### src/rtl/spi_reg_bank.sv
// SPI-facing register bank: a command byte selects a register, then data bytes are written to it or read back from it.
// Define SPI_REG_BANK_AUTOINC_EN to make the address auto-increment (with wrap) for burst access.
//
// state  | meaning
// S_IDLE | after reset, waiting for transaction_begin; byte events ignored
// S_CMD  | next byte event is the command byte (op + address)
// S_DATA | byte events are data bytes for the latched address
module spi_reg_bank #(
    parameter int                    NUM_REGS     = 8,
    parameter logic [7:0]            FW_VERSION   = 8'hC3,
    parameter logic [NUM_REGS-1:0]   RO_MASK      = {NUM_REGS{1'b0}},
    parameter logic [NUM_REGS*8-1:0] RESET_VALUES = {NUM_REGS*8{1'b0}}
) (
    input  logic                    clk_core,
    input  logic                    reset,
    input  logic                    transaction_begin,
    input  logic                    rx_byte_available,
    input  logic [7:0]              rx_byte,
    output logic [7:0]              tx_byte,
    input  logic [NUM_REGS*8-1:0]   reg_in,
    output logic [NUM_REGS*8-1:0]   reg_out,
    output logic [NUM_REGS-1:0]     wr_strobe
);

    typedef enum logic [1:0] {S_IDLE, S_CMD, S_DATA} state_t;

    state_t                  r_state;
    state_t                  w_state_next;
    logic [1:0]              r_hist;
    logic                    r_op;
    logic [6:0]              r_addr;
    logic [7:0]              r_tx;
    logic [NUM_REGS*8-1:0]   r_regs;
    logic [NUM_REGS-1:0]     r_strobe;

    logic                    w_evt;
    logic                    w_take;
    logic                    w_data_wr;
    logic [6:0]              w_addr_next;
    logic [NUM_REGS-1:0]     w_wr_sel;
    logic [NUM_REGS*8-1:0]   w_regs_next;

    function automatic logic [7:0] read_reg(input logic [6:0] a,
                                            input logic [NUM_REGS*8-1:0] regs,
                                            input logic [NUM_REGS*8-1:0] ro_vals);
        logic [7:0] v;
        v = 8'h00;
        for (int i = 0; i < NUM_REGS; i++) begin
            if (a == 7'(i)) begin
                if (i == 0)
                    v = FW_VERSION;
                else if (RO_MASK[i])
                    v = ro_vals[i*8 +: 8];
                else
                    v = regs[i*8 +: 8];
            end
        end
        return v;
    endfunction

    // Rising edge of the level, seen one clock late, gives one event per byte.
    assign w_evt  = (r_hist == 2'b01);
    assign w_take = w_evt && !transaction_begin;
    assign w_data_wr = w_take && (r_state == S_DATA) && r_op;

`ifdef SPI_REG_BANK_AUTOINC_EN
    assign w_addr_next = (r_addr == 7'(NUM_REGS - 1)) ? 7'd0 : r_addr + 7'd1;
`else
    assign w_addr_next = r_addr;
`endif

    always_comb begin
        w_wr_sel = '0;
        for (int i = 0; i < NUM_REGS; i++)
            w_wr_sel[i] = (r_addr == 7'(i)) && (i != 0) && !RO_MASK[i];
    end

    // Forward the byte being written so a same-edge readback sees the new value.
    always_comb begin
        w_regs_next = r_regs;
        if (w_data_wr) begin
            for (int i = 0; i < NUM_REGS; i++)
                if (w_wr_sel[i])
                    w_regs_next[i*8 +: 8] = rx_byte;
        end
    end

    always_comb begin
        w_state_next = r_state;
        if (transaction_begin)
            w_state_next = S_CMD;
        else if (w_evt && r_state == S_CMD)
            w_state_next = S_DATA;
    end

    always_ff @(posedge clk_core or posedge reset) begin
        if (reset)
            r_state <= S_IDLE;
        else
            r_state <= w_state_next;
    end

    always_ff @(posedge clk_core or posedge reset) begin
        if (reset) begin
            r_hist   <= 2'b00;
            r_op     <= 1'b0;
            r_addr   <= 7'd0;
            r_tx     <= 8'h00;
            r_regs   <= RESET_VALUES;
            r_strobe <= '0;
        end else begin
            r_hist   <= {r_hist[0], rx_byte_available};
            r_strobe <= '0;
            r_regs   <= w_regs_next;
            if (transaction_begin) begin
                r_tx <= 8'h00;
            end else if (w_take && r_state == S_CMD) begin
                r_op   <= rx_byte[7];
                r_addr <= rx_byte[6:0];
                if (!rx_byte[7])
                    r_tx <= read_reg(rx_byte[6:0], r_regs, reg_in);
            end else if (w_take && r_state == S_DATA) begin
                if (r_op)
                    r_strobe <= w_wr_sel;
                r_addr <= w_addr_next;
                r_tx   <= read_reg(w_addr_next, w_regs_next, reg_in);
            end
        end
    end

    assign tx_byte   = r_tx;
    assign reg_out   = r_regs;
    assign wr_strobe = r_strobe;

endmodule

### config.mk
export PLATFORM = ihp-sg13g2
export DESIGN_NAME = spi_reg_bank
export DESIGN_NICKNAME = d
export VERILOG_FILES = /design/src/rtl/spi_reg_bank.sv
export SDC_FILE = /design/constraint.sdc
export NUM_CORES = 1
export LEC_CHECK = 0
export ABC_AREA = 0
export BUFFER_PORTS_ARGS = -buffer_cell sg13g2_buf_2
export CORE_UTILIZATION = 35
export DETAILED_ROUTE_END_ITERATION = 7
export PLACE_DENSITY = 0.61
export RECOVER_POWER = 50
export SYNTH_ARGS = -nofsm -noshare
export SYNTH_HDL_FRONTEND = slang
export SYNTH_SLANG_ARGS = --single-unit
export TNS_END_PERCENT = 30
### constraint.sdc
create_clock -name clk_core -period 2.4 [get_ports clk_core]
set_input_delay 0.48 -clock clk_core [delete_from_list [all_inputs] [get_ports clk_core]]
set_output_delay 0.48 -clock clk_core [all_outputs]
set_load 0.005 [all_outputs]
==> results of run 1 <==
## registers in the layout, indices dropped and copies added, names as in the netlist
name	count
reg_out	56
tx_byte	8
r_addr	7
wr_strobe	7
r_hist	2
r_state	2
r_op	1
## power breakdown
part / internal (mW) / switching (mW)
Clock: 1.01 / 0.457
Combinational: 0.138 / 0.237
Sequential: 1.92 / 0.0332
## worst max-delay path: cells and delay by family (launching register included)
family,cells,cell delay [ns]
buffers and inverters,2,0.42
DFF,1,0.21
muxes,1,0.17
and+or+nand+nor,3,0.76
## layout by cell type (no fill, tap or decap), types with 2 or more instances in the layout
cell,count
buf_1,103
nor4_1,3
a221oi_1,15
nand2_2,3
mux2_1,74
nor2_2,6
and3_1,4
nor2b_1,11
nand3b_1,4
buf_2,36
and2_1,7
nor2b_2,4
or2_1,2
nand2_1,39
nand2b_1,7
o21ai_1,42
a21oi_2,2
inv_1,26
nor4_2,3
nand2b_2,2
buf_16,16
nor2_1,22
a21o_1,7
tielo,9
inv_2,2
a22oi_1,15
mux4_1,6
nor3_1,8
nand3_1,12
a21oi_1,26
dfrbpq_1,83
nand4_1,10
## path summary, 6_finish.rpt
check	endpoint	from	cells past startpoint
max	reg_out[13]	r_addr[6]	6
min	r_hist[1]	r_hist[0]	0
max reg2reg	reg_out[13]	r_addr[6]	6
min reg2reg	r_hist[1]	r_hist[0]	0
max in group asynchronous	reg_out[57]	reset	5
min in group asynchronous	reg_out[51]	reset	2
## kinds of logic after synthesis
group | count (synthesis)
mux | 80
buf+inv | 69
compound gates | 107
xor+xnor | 2
flops | 83
simple gates | 151
other cells | 1
## cell type report
type	count	area, sq um	share of cell area, %
Multi-Input combinational cell	340	4130	40.3
Sequential cell	83	4070	39.7
Timing Repair Buffer	139	1070	10.5
Clock buffer	17	749	7.32
Inverter	15	85.3	0.833
Clock inverter	13	70.8	0.691
Tie cell	9	65.3	0.638
## metrics by stage
| step | setup WS [ns] | hold WS (ns) |
|---|---|---|
| 6_report | 0.705 | 0.243 |
| 5_1_grt | 0.568 | 0.233 |
| 4_1_cts | 0.696 | 0.250 |
| 3_5_place_dp | 0.504 | 0.244 |
| 3_3_place_gp | 0.498 | 0.239 |
| 2_1_floorplan | 0.274 | 0.221 |
## cell usage after synthesis (2+ instances only)
| cell | n | share of area [%] |
|---|---|---|
| nand2_2 | 3 | 0.37 |
| nor2_2 | 6 | 0.73 |
| a221oi_1 | 15 | 2.4 |
| buf_4 | 7 | 1.1 |
| nor4_2 | 3 | 0.73 |
| nor2b_2 | 4 | 0.57 |
| a21oi_1 | 26 | 2.7 |
| inv_1 | 13 | 0.80 |
| nand2b_2 | 2 | 0.33 |
| inv_2 | 2 | 0.16 |
| nand4_1 | 10 | 1.2 |
| nor4_1 | 3 | 0.37 |
| nor3_1 | 8 | 0.82 |
| a21o_1 | 7 | 1.0 |
| and2_1 | 7 | 0.71 |
| mux2_1 | 74 | 15 |
| nand3_1 | 12 | 1.2 |
| or2_1 | 2 | 0.20 |
| and3_1 | 4 | 0.57 |
| nand2b_1 | 7 | 0.71 |
| buf_2 | 19 | 1.9 |
| o21ai_1 | 42 | 4.3 |
| nand3b_1 | 4 | 0.57 |
| dfrbpq_1 | 83 | 46 |
| mux4_1 | 6 | 2.6 |
| a21oi_2 | 2 | 0.33 |
| buf_8 | 8 | 2.1 |
| nor2b_1 | 11 | 1.1 |
| nand2_1 | 39 | 3.2 |
| a22oi_1 | 15 | 1.8 |
| buf_1 | 20 | 1.6 |
| nor2_1 | 22 | 1.8 |
## metal layers
layer	track usage [%]	share of wire (%)	up-vias
Metal1	-	-	2058
Metal2	18.7	48	1986
Metal3	13.2	47	140
Metal4	0.407	5.1	0
Metal5	0	0	-
==> impl_results.md, run 1 <==
- Hold Fails Final Rpt: 0
- Setup CP Type: reg -> reg
- Wire length on Metal3: 10500 um
- Clock net sink count: 83
- Starting Density: 36.1%
- Vias in the first global route: 4362
- Critical path's largest stage delay: 0.35 ns
- WL Metal2: 10600 um
- Most used cell, CP: buf_1
- Cell count after placement: 586
- Root Buffer: buf_8
- Worst EP arrival: 1.87 ns
- Clk Latency, worst-skew pair: 0.30 ns
- Post-CTS setup buffers: 0
- Post-cts resize count: 0
- CTS H-tree depth: 4
- # Taps: 0
- Fmax: 0.590 GHz
- Period utilization: 70.6%
- CTS tree: done
- Detailed Route WL: 22300 um
- Final Cell Area: 0.0102 sq mm
- Cell Area, Synth: 0.00890 sq mm
- Vias: 4184
- R2r setup slk: 0.70 ns
- Largest family of logic cells by synthesized area: multiplexers
- Largest net degree at the start of global routing: 17
- Initial antenna violation count: 0
- First-pass GRT wire length: 33500 um
- Avg Synthesized Cell Area: 18.0 sq um
- Seq/Total Area, Yosys: 45.7%
- N_diodes: 0
- Gr usage total: 7.94%
- GR Overflow Total: 0
- Startpoint Class: flip-flop
- Max-fanout violation count: 1
- Max Cap Viol: 0
- Post-DP Area: 0.00951 sq mm
- Max clock buf depth: 2
- Worst path cell trace: or4_1, buf_1, nor2_2, nand2_1, buf_1, mux2_1
- Slew Viols, Final: 0
- Synth Instances: 493
- Yosys reg bits: 83
- Row count: 41
- Finished Layout Cells: 616
- Crit-path slowest cell: or4_1
- Post-synthesis simple-gate area fraction: 15.9%
- Rel. slew slack: 83.8%
- Critical path peak fanout: 7
- DR WL/cell: 36.2 um
- Final #Nets: 681
- Final Skew: 0.0139 ns
- Clock-pin transition on the worst setup and hold timing paths: 0.03 ns
- Mux contribution to synthesized area: 17.7%
- Share of cells above drive strength 1: 12.3%
- Ports: 156
- Power Total: 3.80 mW
- DR WL Metal4: 1140 um
- Dpl hpwl: 17300 um
- Final min period: 1.70 ns
- RSZ-0062 raised after global routing: no
- Pwr/cell area: 371 mW/mm^2
- Final Util: 41.6%
- Run status: finished, violations left
- DR vias/cell: 6.79
- Placer Congestion: 0.502
- # DRC: 0
- Hold-fix buffers, CTS: 0
- Ys flop type: dfrbpq_1
- Fillcell total: 1535
- Port bufs: 82
- Area grow syn2layout: 15.1%
- Hold WC Path Type: reg -> reg
- Worst-margin pin slew: 0.407 ns
- Core ar.: 0.0246 sq mm
- DR pass1 iterations: 4
- Failing checks: max-fanout violations
- Yosys cell types: 39
- DRT iter0 DRCs: 279
- Clock buffers created by TritonCTS: 17
- Post-DRT Antenna Nets: 0
- Total die area: 0.0378 sq mm
- Synth warn: 1
- Worst setup EP type: flip-flop
- # setup viols final: 0
- Req. time, crit path: 2.57 ns
- Xor/xnor share of the synthesized area: 0.326%
- LEAKAGE: 949 nW
- Die H: 194 um
- Die Wd: 194 um
- Sum Neg Setup Slack: 0 ns
- Max VDD drop: 3.67 mV
- Compound-Gate Fraction of Synth Area: 12.5%
(Power assumes the default switching activity.)
==> run 2: changes to the inputs <==
- PLACE_DENSITY: 0.61 -> 0.63
- clock period: 2.4 -> 1.41 ns (I/O delays scaled with it)
==> run 2 against run 1 <==
  * The flow still finishes with violations (max-fanout violations)
  * Cell area grew 5.3%
  * Clock skew shrank 0.0018 ns
  * Die area is the same
  * Wire length grew 2.3%
  * Register-to-register slack lost 0.65 ns
  * Clock power grew 70%
  * Sequential power grew 70%
  * Via count grew 5.6%
  * Cell count grew 9.1%
  * Core utilization grew 2.2 points
  * Count of clock-buffer cells in the layout is the same
  * Critical path type unchanged
==> impl_results.md, run 2 (synthesized netlist as in run 1, its figures left out) <==
- Hold WC Path Type: in -> reg
- Row count: 41
- Die Wd: 194 um
- Placer Congestion: 0.519
- DR WL/cell: 33.9 um
- Commonest non-fill, non-tap cell in the layout: buf_1
- Finished Layout Cells: 672
- Crit-path slowest cell: or3_1
- Core ar.: 0.0246 sq mm
- Startpoint Class: flip-flop
- Root Buffer: buf_8
- CTS H-tree depth: 4
- Buf+Inv Stages, Crit Path: 1
- Flip-flop count of the largest register after layout: 56
- Critical path's largest stage delay: 0.27 ns
- Run status: finished, violations left
- Failing checks: max-fanout violations
- Clk Latency, worst-skew pair: 0.30 ns
- Period utilization: 95.8%
- Initial antenna violation count: 0
- Detailed Route WL: 22800 um
- Hold-fix buffers, CTS: 0
- DR vias/cell: 6.57
- Final min period: 1.35 ns
- Cell count after placement: 637
- Max Cap Viol: 0
- Crit path depth: 7
- Max-fanout violation count: 1
- Worst EP arrival: 1.54 ns
- Setup CP Type: reg -> reg
- # Taps: 0
- Depth of the worst register-to-register path: 7
- Vias: 4417
- N_diodes: 0
- Starting Density: 36.1%
- Wire length on Metal3: 10700 um
- Ports: 156
- Req. time, crit path: 1.60 ns
- First-pass GRT wire length: 34600 um
- Most frequent cells in the layout: buf_1, dfrbpq_1, mux2_1, buf_2, o21ai_1
- # setup viols final: 0
- Port bufs: 82
- Worst setup EP type: flip-flop
- Die H: 194 um
- CTS tree: done
- Worst path cell trace: nand3b_1, buf_1, or3_1, a221oi_1, nor3_1, a22oi_1, nand2_1
- WL Metal2: 11000 um
- Power Total: 6.53 mW
- Clock buffers created by TritonCTS: 17
- Critical path peak fanout: 8
- Vias in the first global route: 4574
- Rel. slew slack: 87.9%
- Post-DRT Antenna Nets: 0
- Hold Path Stages: 1
- Clock net sink count: 83
- Final Skew: 0.0121 ns
- Hold Fails Final Rpt: 0
- Final #Nets: 737
- Worst-margin pin slew: 0.304 ns
- Share of cells above drive strength 1: 17.1%
- Fmax: 0.740 GHz
- Max VDD drop: 22.3 mV
- Max clock buf depth: 2
- Total die area: 0.0378 sq mm
- Dpl hpwl: 18200 um
- Area grow syn2layout: 21.2%
- Largest net degree at the start of global routing: 17
- LEAKAGE: 925 nW
- Pwr/cell area: 605 mW/mm^2
- RSZ-0062 raised after global routing: yes
- Clock-pin transition on the worst setup and hold timing paths: 0.03 ns
- Gr usage total: 8.12%
- Final Util: 43.8%
- # DRC: 0
- GR Overflow Total: 0
- DR pass1 iterations: 5
- Final setup margin: 0.0591 ns
- DRT iter0 DRCs: 307
- Slew Viols, Final: 0
- DR WL Metal4: 1040 um
- Delay-heaviest family, CP: simple AND/OR/NAND/NOR gates
- Setup WS pre-CTS: 0.00491 ns
## run 2: cell types whose count changed in the layout (fill, tap and decap cells not counted), sizes merged
cell | previous run | this run
buf | 156 | 212
## run 2: final timing paths
check                                        from     endpoint  slack [ns]
worst max-delay path                   r_state[0]   tx_byte[7]        0.06
worst min-delay path            rx_byte_available    r_hist[0]        0.07
worst max register to register         r_state[0]   tx_byte[7]        0.06
worst min register to register          r_hist[0]    r_hist[1]        0.24
max in group asynchronous                   reset  reg_out[45]        0.42
min in group asynchronous                   reset  reg_out[20]        0.37
## run 2: power breakdown
part | total, mW | switching (mW) | internal, mW
logic | 0.715 | 0.432 | 0.283
clock network | 2.50 | 0.771 | 1.73
registers | 3.32 | 0.0471 | 3.27
total | 6.53 | 1.25 | 5.28
## run 2: layout make-up
class	count	area [sq um]
clock inverters	13	70.8
repair buffers	195	1600
inverters	15	85.3
multi-input cells	340	4140
clock buffers	17	749
flip-flops and latches	83	4070
tie cells	9	65.3
fillers	1506	13800
## run 2: metal layers
layer	vias up	share of wire [%]	global-route usage, %
Metal1	2170	-	-
Metal2	2066	48	19.6
Metal3	177	47	13.5
Metal4	4	4.6	0.0697
Metal5	-	0.16	0.0456
## run 2: repair_timing
item | CTS | global route
gates resized for setup | 1 | 5
endpoints found under the setup margin | 2 | 28
setup buffers | 0 | 5
pin swaps | 0 | 2
## run 2: stage by stage
step	cell area, sq um	setup TNS, ns	hold WS (ns)
finish	10800	0	0.0660
global route	10800	-0.0317	0.0362
CTS	10800	0	0.0721
detailed placement	10000	0	0.231
global placement	10000	0	0.237
floorplan	8960	0	0.221
==> run 3: changes to the inputs <==
==> constraint.sdc (replaced) <==
create_clock -name clk_core -period 1.41 [get_ports clk_core]
set_input_delay 0.3525 -clock clk_core [delete_from_list [all_inputs] [get_ports clk_core]]
set_output_delay 0.3525 -clock clk_core [all_outputs]
set_load 0.005 [all_outputs]
==> run 3 against run 2 <==
  * The flow still finishes with violations (max-fanout violations)
  * Clock power about the same
  * Register-to-register slack about the same
  * Global-route usage increased by 0.056 points
  * Count of clock-buffer cells in the layout unchanged
  * Cell area increased by 1.9%
  * Sequential share of layout area decreased by 0.70 points
  * Core utilization increased by 0.83 points
  * Sequential power about the same
  * Die area unchanged
  * Largest power group unchanged
==> impl_results.md, run 3 (synthesized netlist as in run 1, its figures left out) <==
- Worst setup EP type: flip-flop
- Req. time, crit path: 1.59 ns
- Flip-flop count of the largest register after layout: 56
- Run status: finished, violations left
- Dpl hpwl: 18600 um
- Period utilization: 95.2%
- Sum Neg Setup Slack: 0 ns
- Critical path peak fanout: 7
- Vias in the first global route: 4552
- # DRC: 0
- CTS H-tree depth: 4
- Hold_ws: 0.136 ns
- # setup viols final: 0
- Row count: 41
- Die H: 194 um
- Largest net degree at the start of global routing: 17
- Initial antenna violation count: 0
- Detailed Route WL: 23100 um
- Clock net sink count: 83
- Pwr/cell area: 599 mW/mm^2
- Max VDD drop: 15.2 mV
- Hold WC Path Type: in -> reg
- First-pass GRT wire length: 34800 um
- Setup CP Type: reg -> reg
- Max clock buf depth: 2
- Worst EP arrival: 1.53 ns
- Startpoint Class: flip-flop
- Failing checks: max-fanout violations
- Area grow syn2layout: 23.5%
- Commonest non-fill, non-tap cell in the layout: buf_1
- Slew Viols, Final: 0
- Final min period: 1.34 ns
- Ports: 156
- GR Overflow Total: 0
- Share of cells above drive strength 1: 19.6%
- Root Buffer: buf_8
- Post-DP Area: 0.0102 sq mm
- Total die area: 0.0378 sq mm
- DR pass1 iterations: 5
- Post-DRT Antenna Nets: 0
- Max-fanout violation count: 1
- N_diodes: 0
- Placer Congestion: 0.522
- Max Cap Viol: 0
- Vias: 4532
- Final Util: 44.6%
- Hold Fails Final Rpt: 0
- DR vias/cell: 6.67
- Starting Density: 36.1%
- Cell count after placement: 647
- DRT iter0 DRCs: 433
- Final Skew: 0.0147 ns
- Clock buffers created by TritonCTS: 17
- Gr usage total: 8.18%
- Core ar.: 0.0246 sq mm
- Finished Layout Cells: 679
- Final Cell Area: 0.0110 sq mm
- Die Wd: 194 um
- Rel. slew slack: 88.5%
- Hold-fix buffers, CTS: 0
- CTS tree: done
- Worst-margin pin slew: 0.288 ns
- Final #Nets: 744
- Port bufs: 82
- Clock-pin transition on the worst setup and hold timing paths: 0.03 ns
- # Taps: 0
- DR WL/cell: 34.1 um
- Clk Latency, worst-skew pair: 0.31 ns
- Most frequent cells in the layout: buf_1, dfrbpq_1, mux2_1, buf_2, o21ai_1
- LEAKAGE: 918 nW
- Fmax: 0.745 GHz
run 3: changes by cell type in the layout (fill, tap and decap cells not counted), sizes merged:
cell / before / now
buf: 212 / 219
run 3: critical path: stages, from the launching register on:
cell and delay (ns):
dfrbpq_1 0.20, or4_1 0.29, buf_1 0.16, nor2_2 0.12
nand3_1 0.12, buf_4 0.12, buf_8 0.09, mux2_1 0.14
run 3: what timing repair did:
action	CTS	global route
gates resized for setup	0	7
setup buffers	0	2
endpoints found under the setup margin	0	25
run 3: layout make-up:
cell class	count	area, sq um
tie	9	65.3
fill	1492	13600
clock inverter	13	70.8
clock buffer	17	749
inverter	15	85.3
timing repair buffer	202	1810
sequential	83	4070
multi-input combinational	340	4140
run 3: worst paths after layout:
path	from	endpoint	slack, ns	cells after the start
hold / removal	rx_byte_available	r_hist[0]	0.14	1
setup reg to reg	r_addr[6]	reg_out[18]	0.07	7
min in group asynchronous	reset	reg_out[44]	0.43	2
setup / recovery	r_addr[6]	reg_out[18]	0.07	7
hold reg to reg	r_hist[0]	r_hist[1]	0.25	0
max in group asynchronous	reset	reg_out[14]	0.35	5
run 3: through the flow:
step           setup slack [ns]  power [mW]
6_report                 0.0673        6.58
5_1_grt                -0.00907        6.78
4_1_cts                  0.0431        6.61
3_5_place_dp             -0.101        4.07
3_3_place_gp            -0.0830        4.06
2_1_floorplan             0.115        3.83
run 3: report_power, final:
group / switching, mW / internal, mW
clock: 0.799 / 1.73
sequential: 0.0499 / 3.27
combinational: 0.434 / 0.307
total: 1.28 / 5.30
run 3: per-layer routing:
metal	vias to the layer above	part of all wire (%)	wire (um)	track usage, %
Metal1	2194	-	-	-
Metal2	2125	48	11200	19.9
Metal3	201	46	10700	13.4
Metal4	12	5.0	1160	0.151
Metal5	-	0.21	48	0
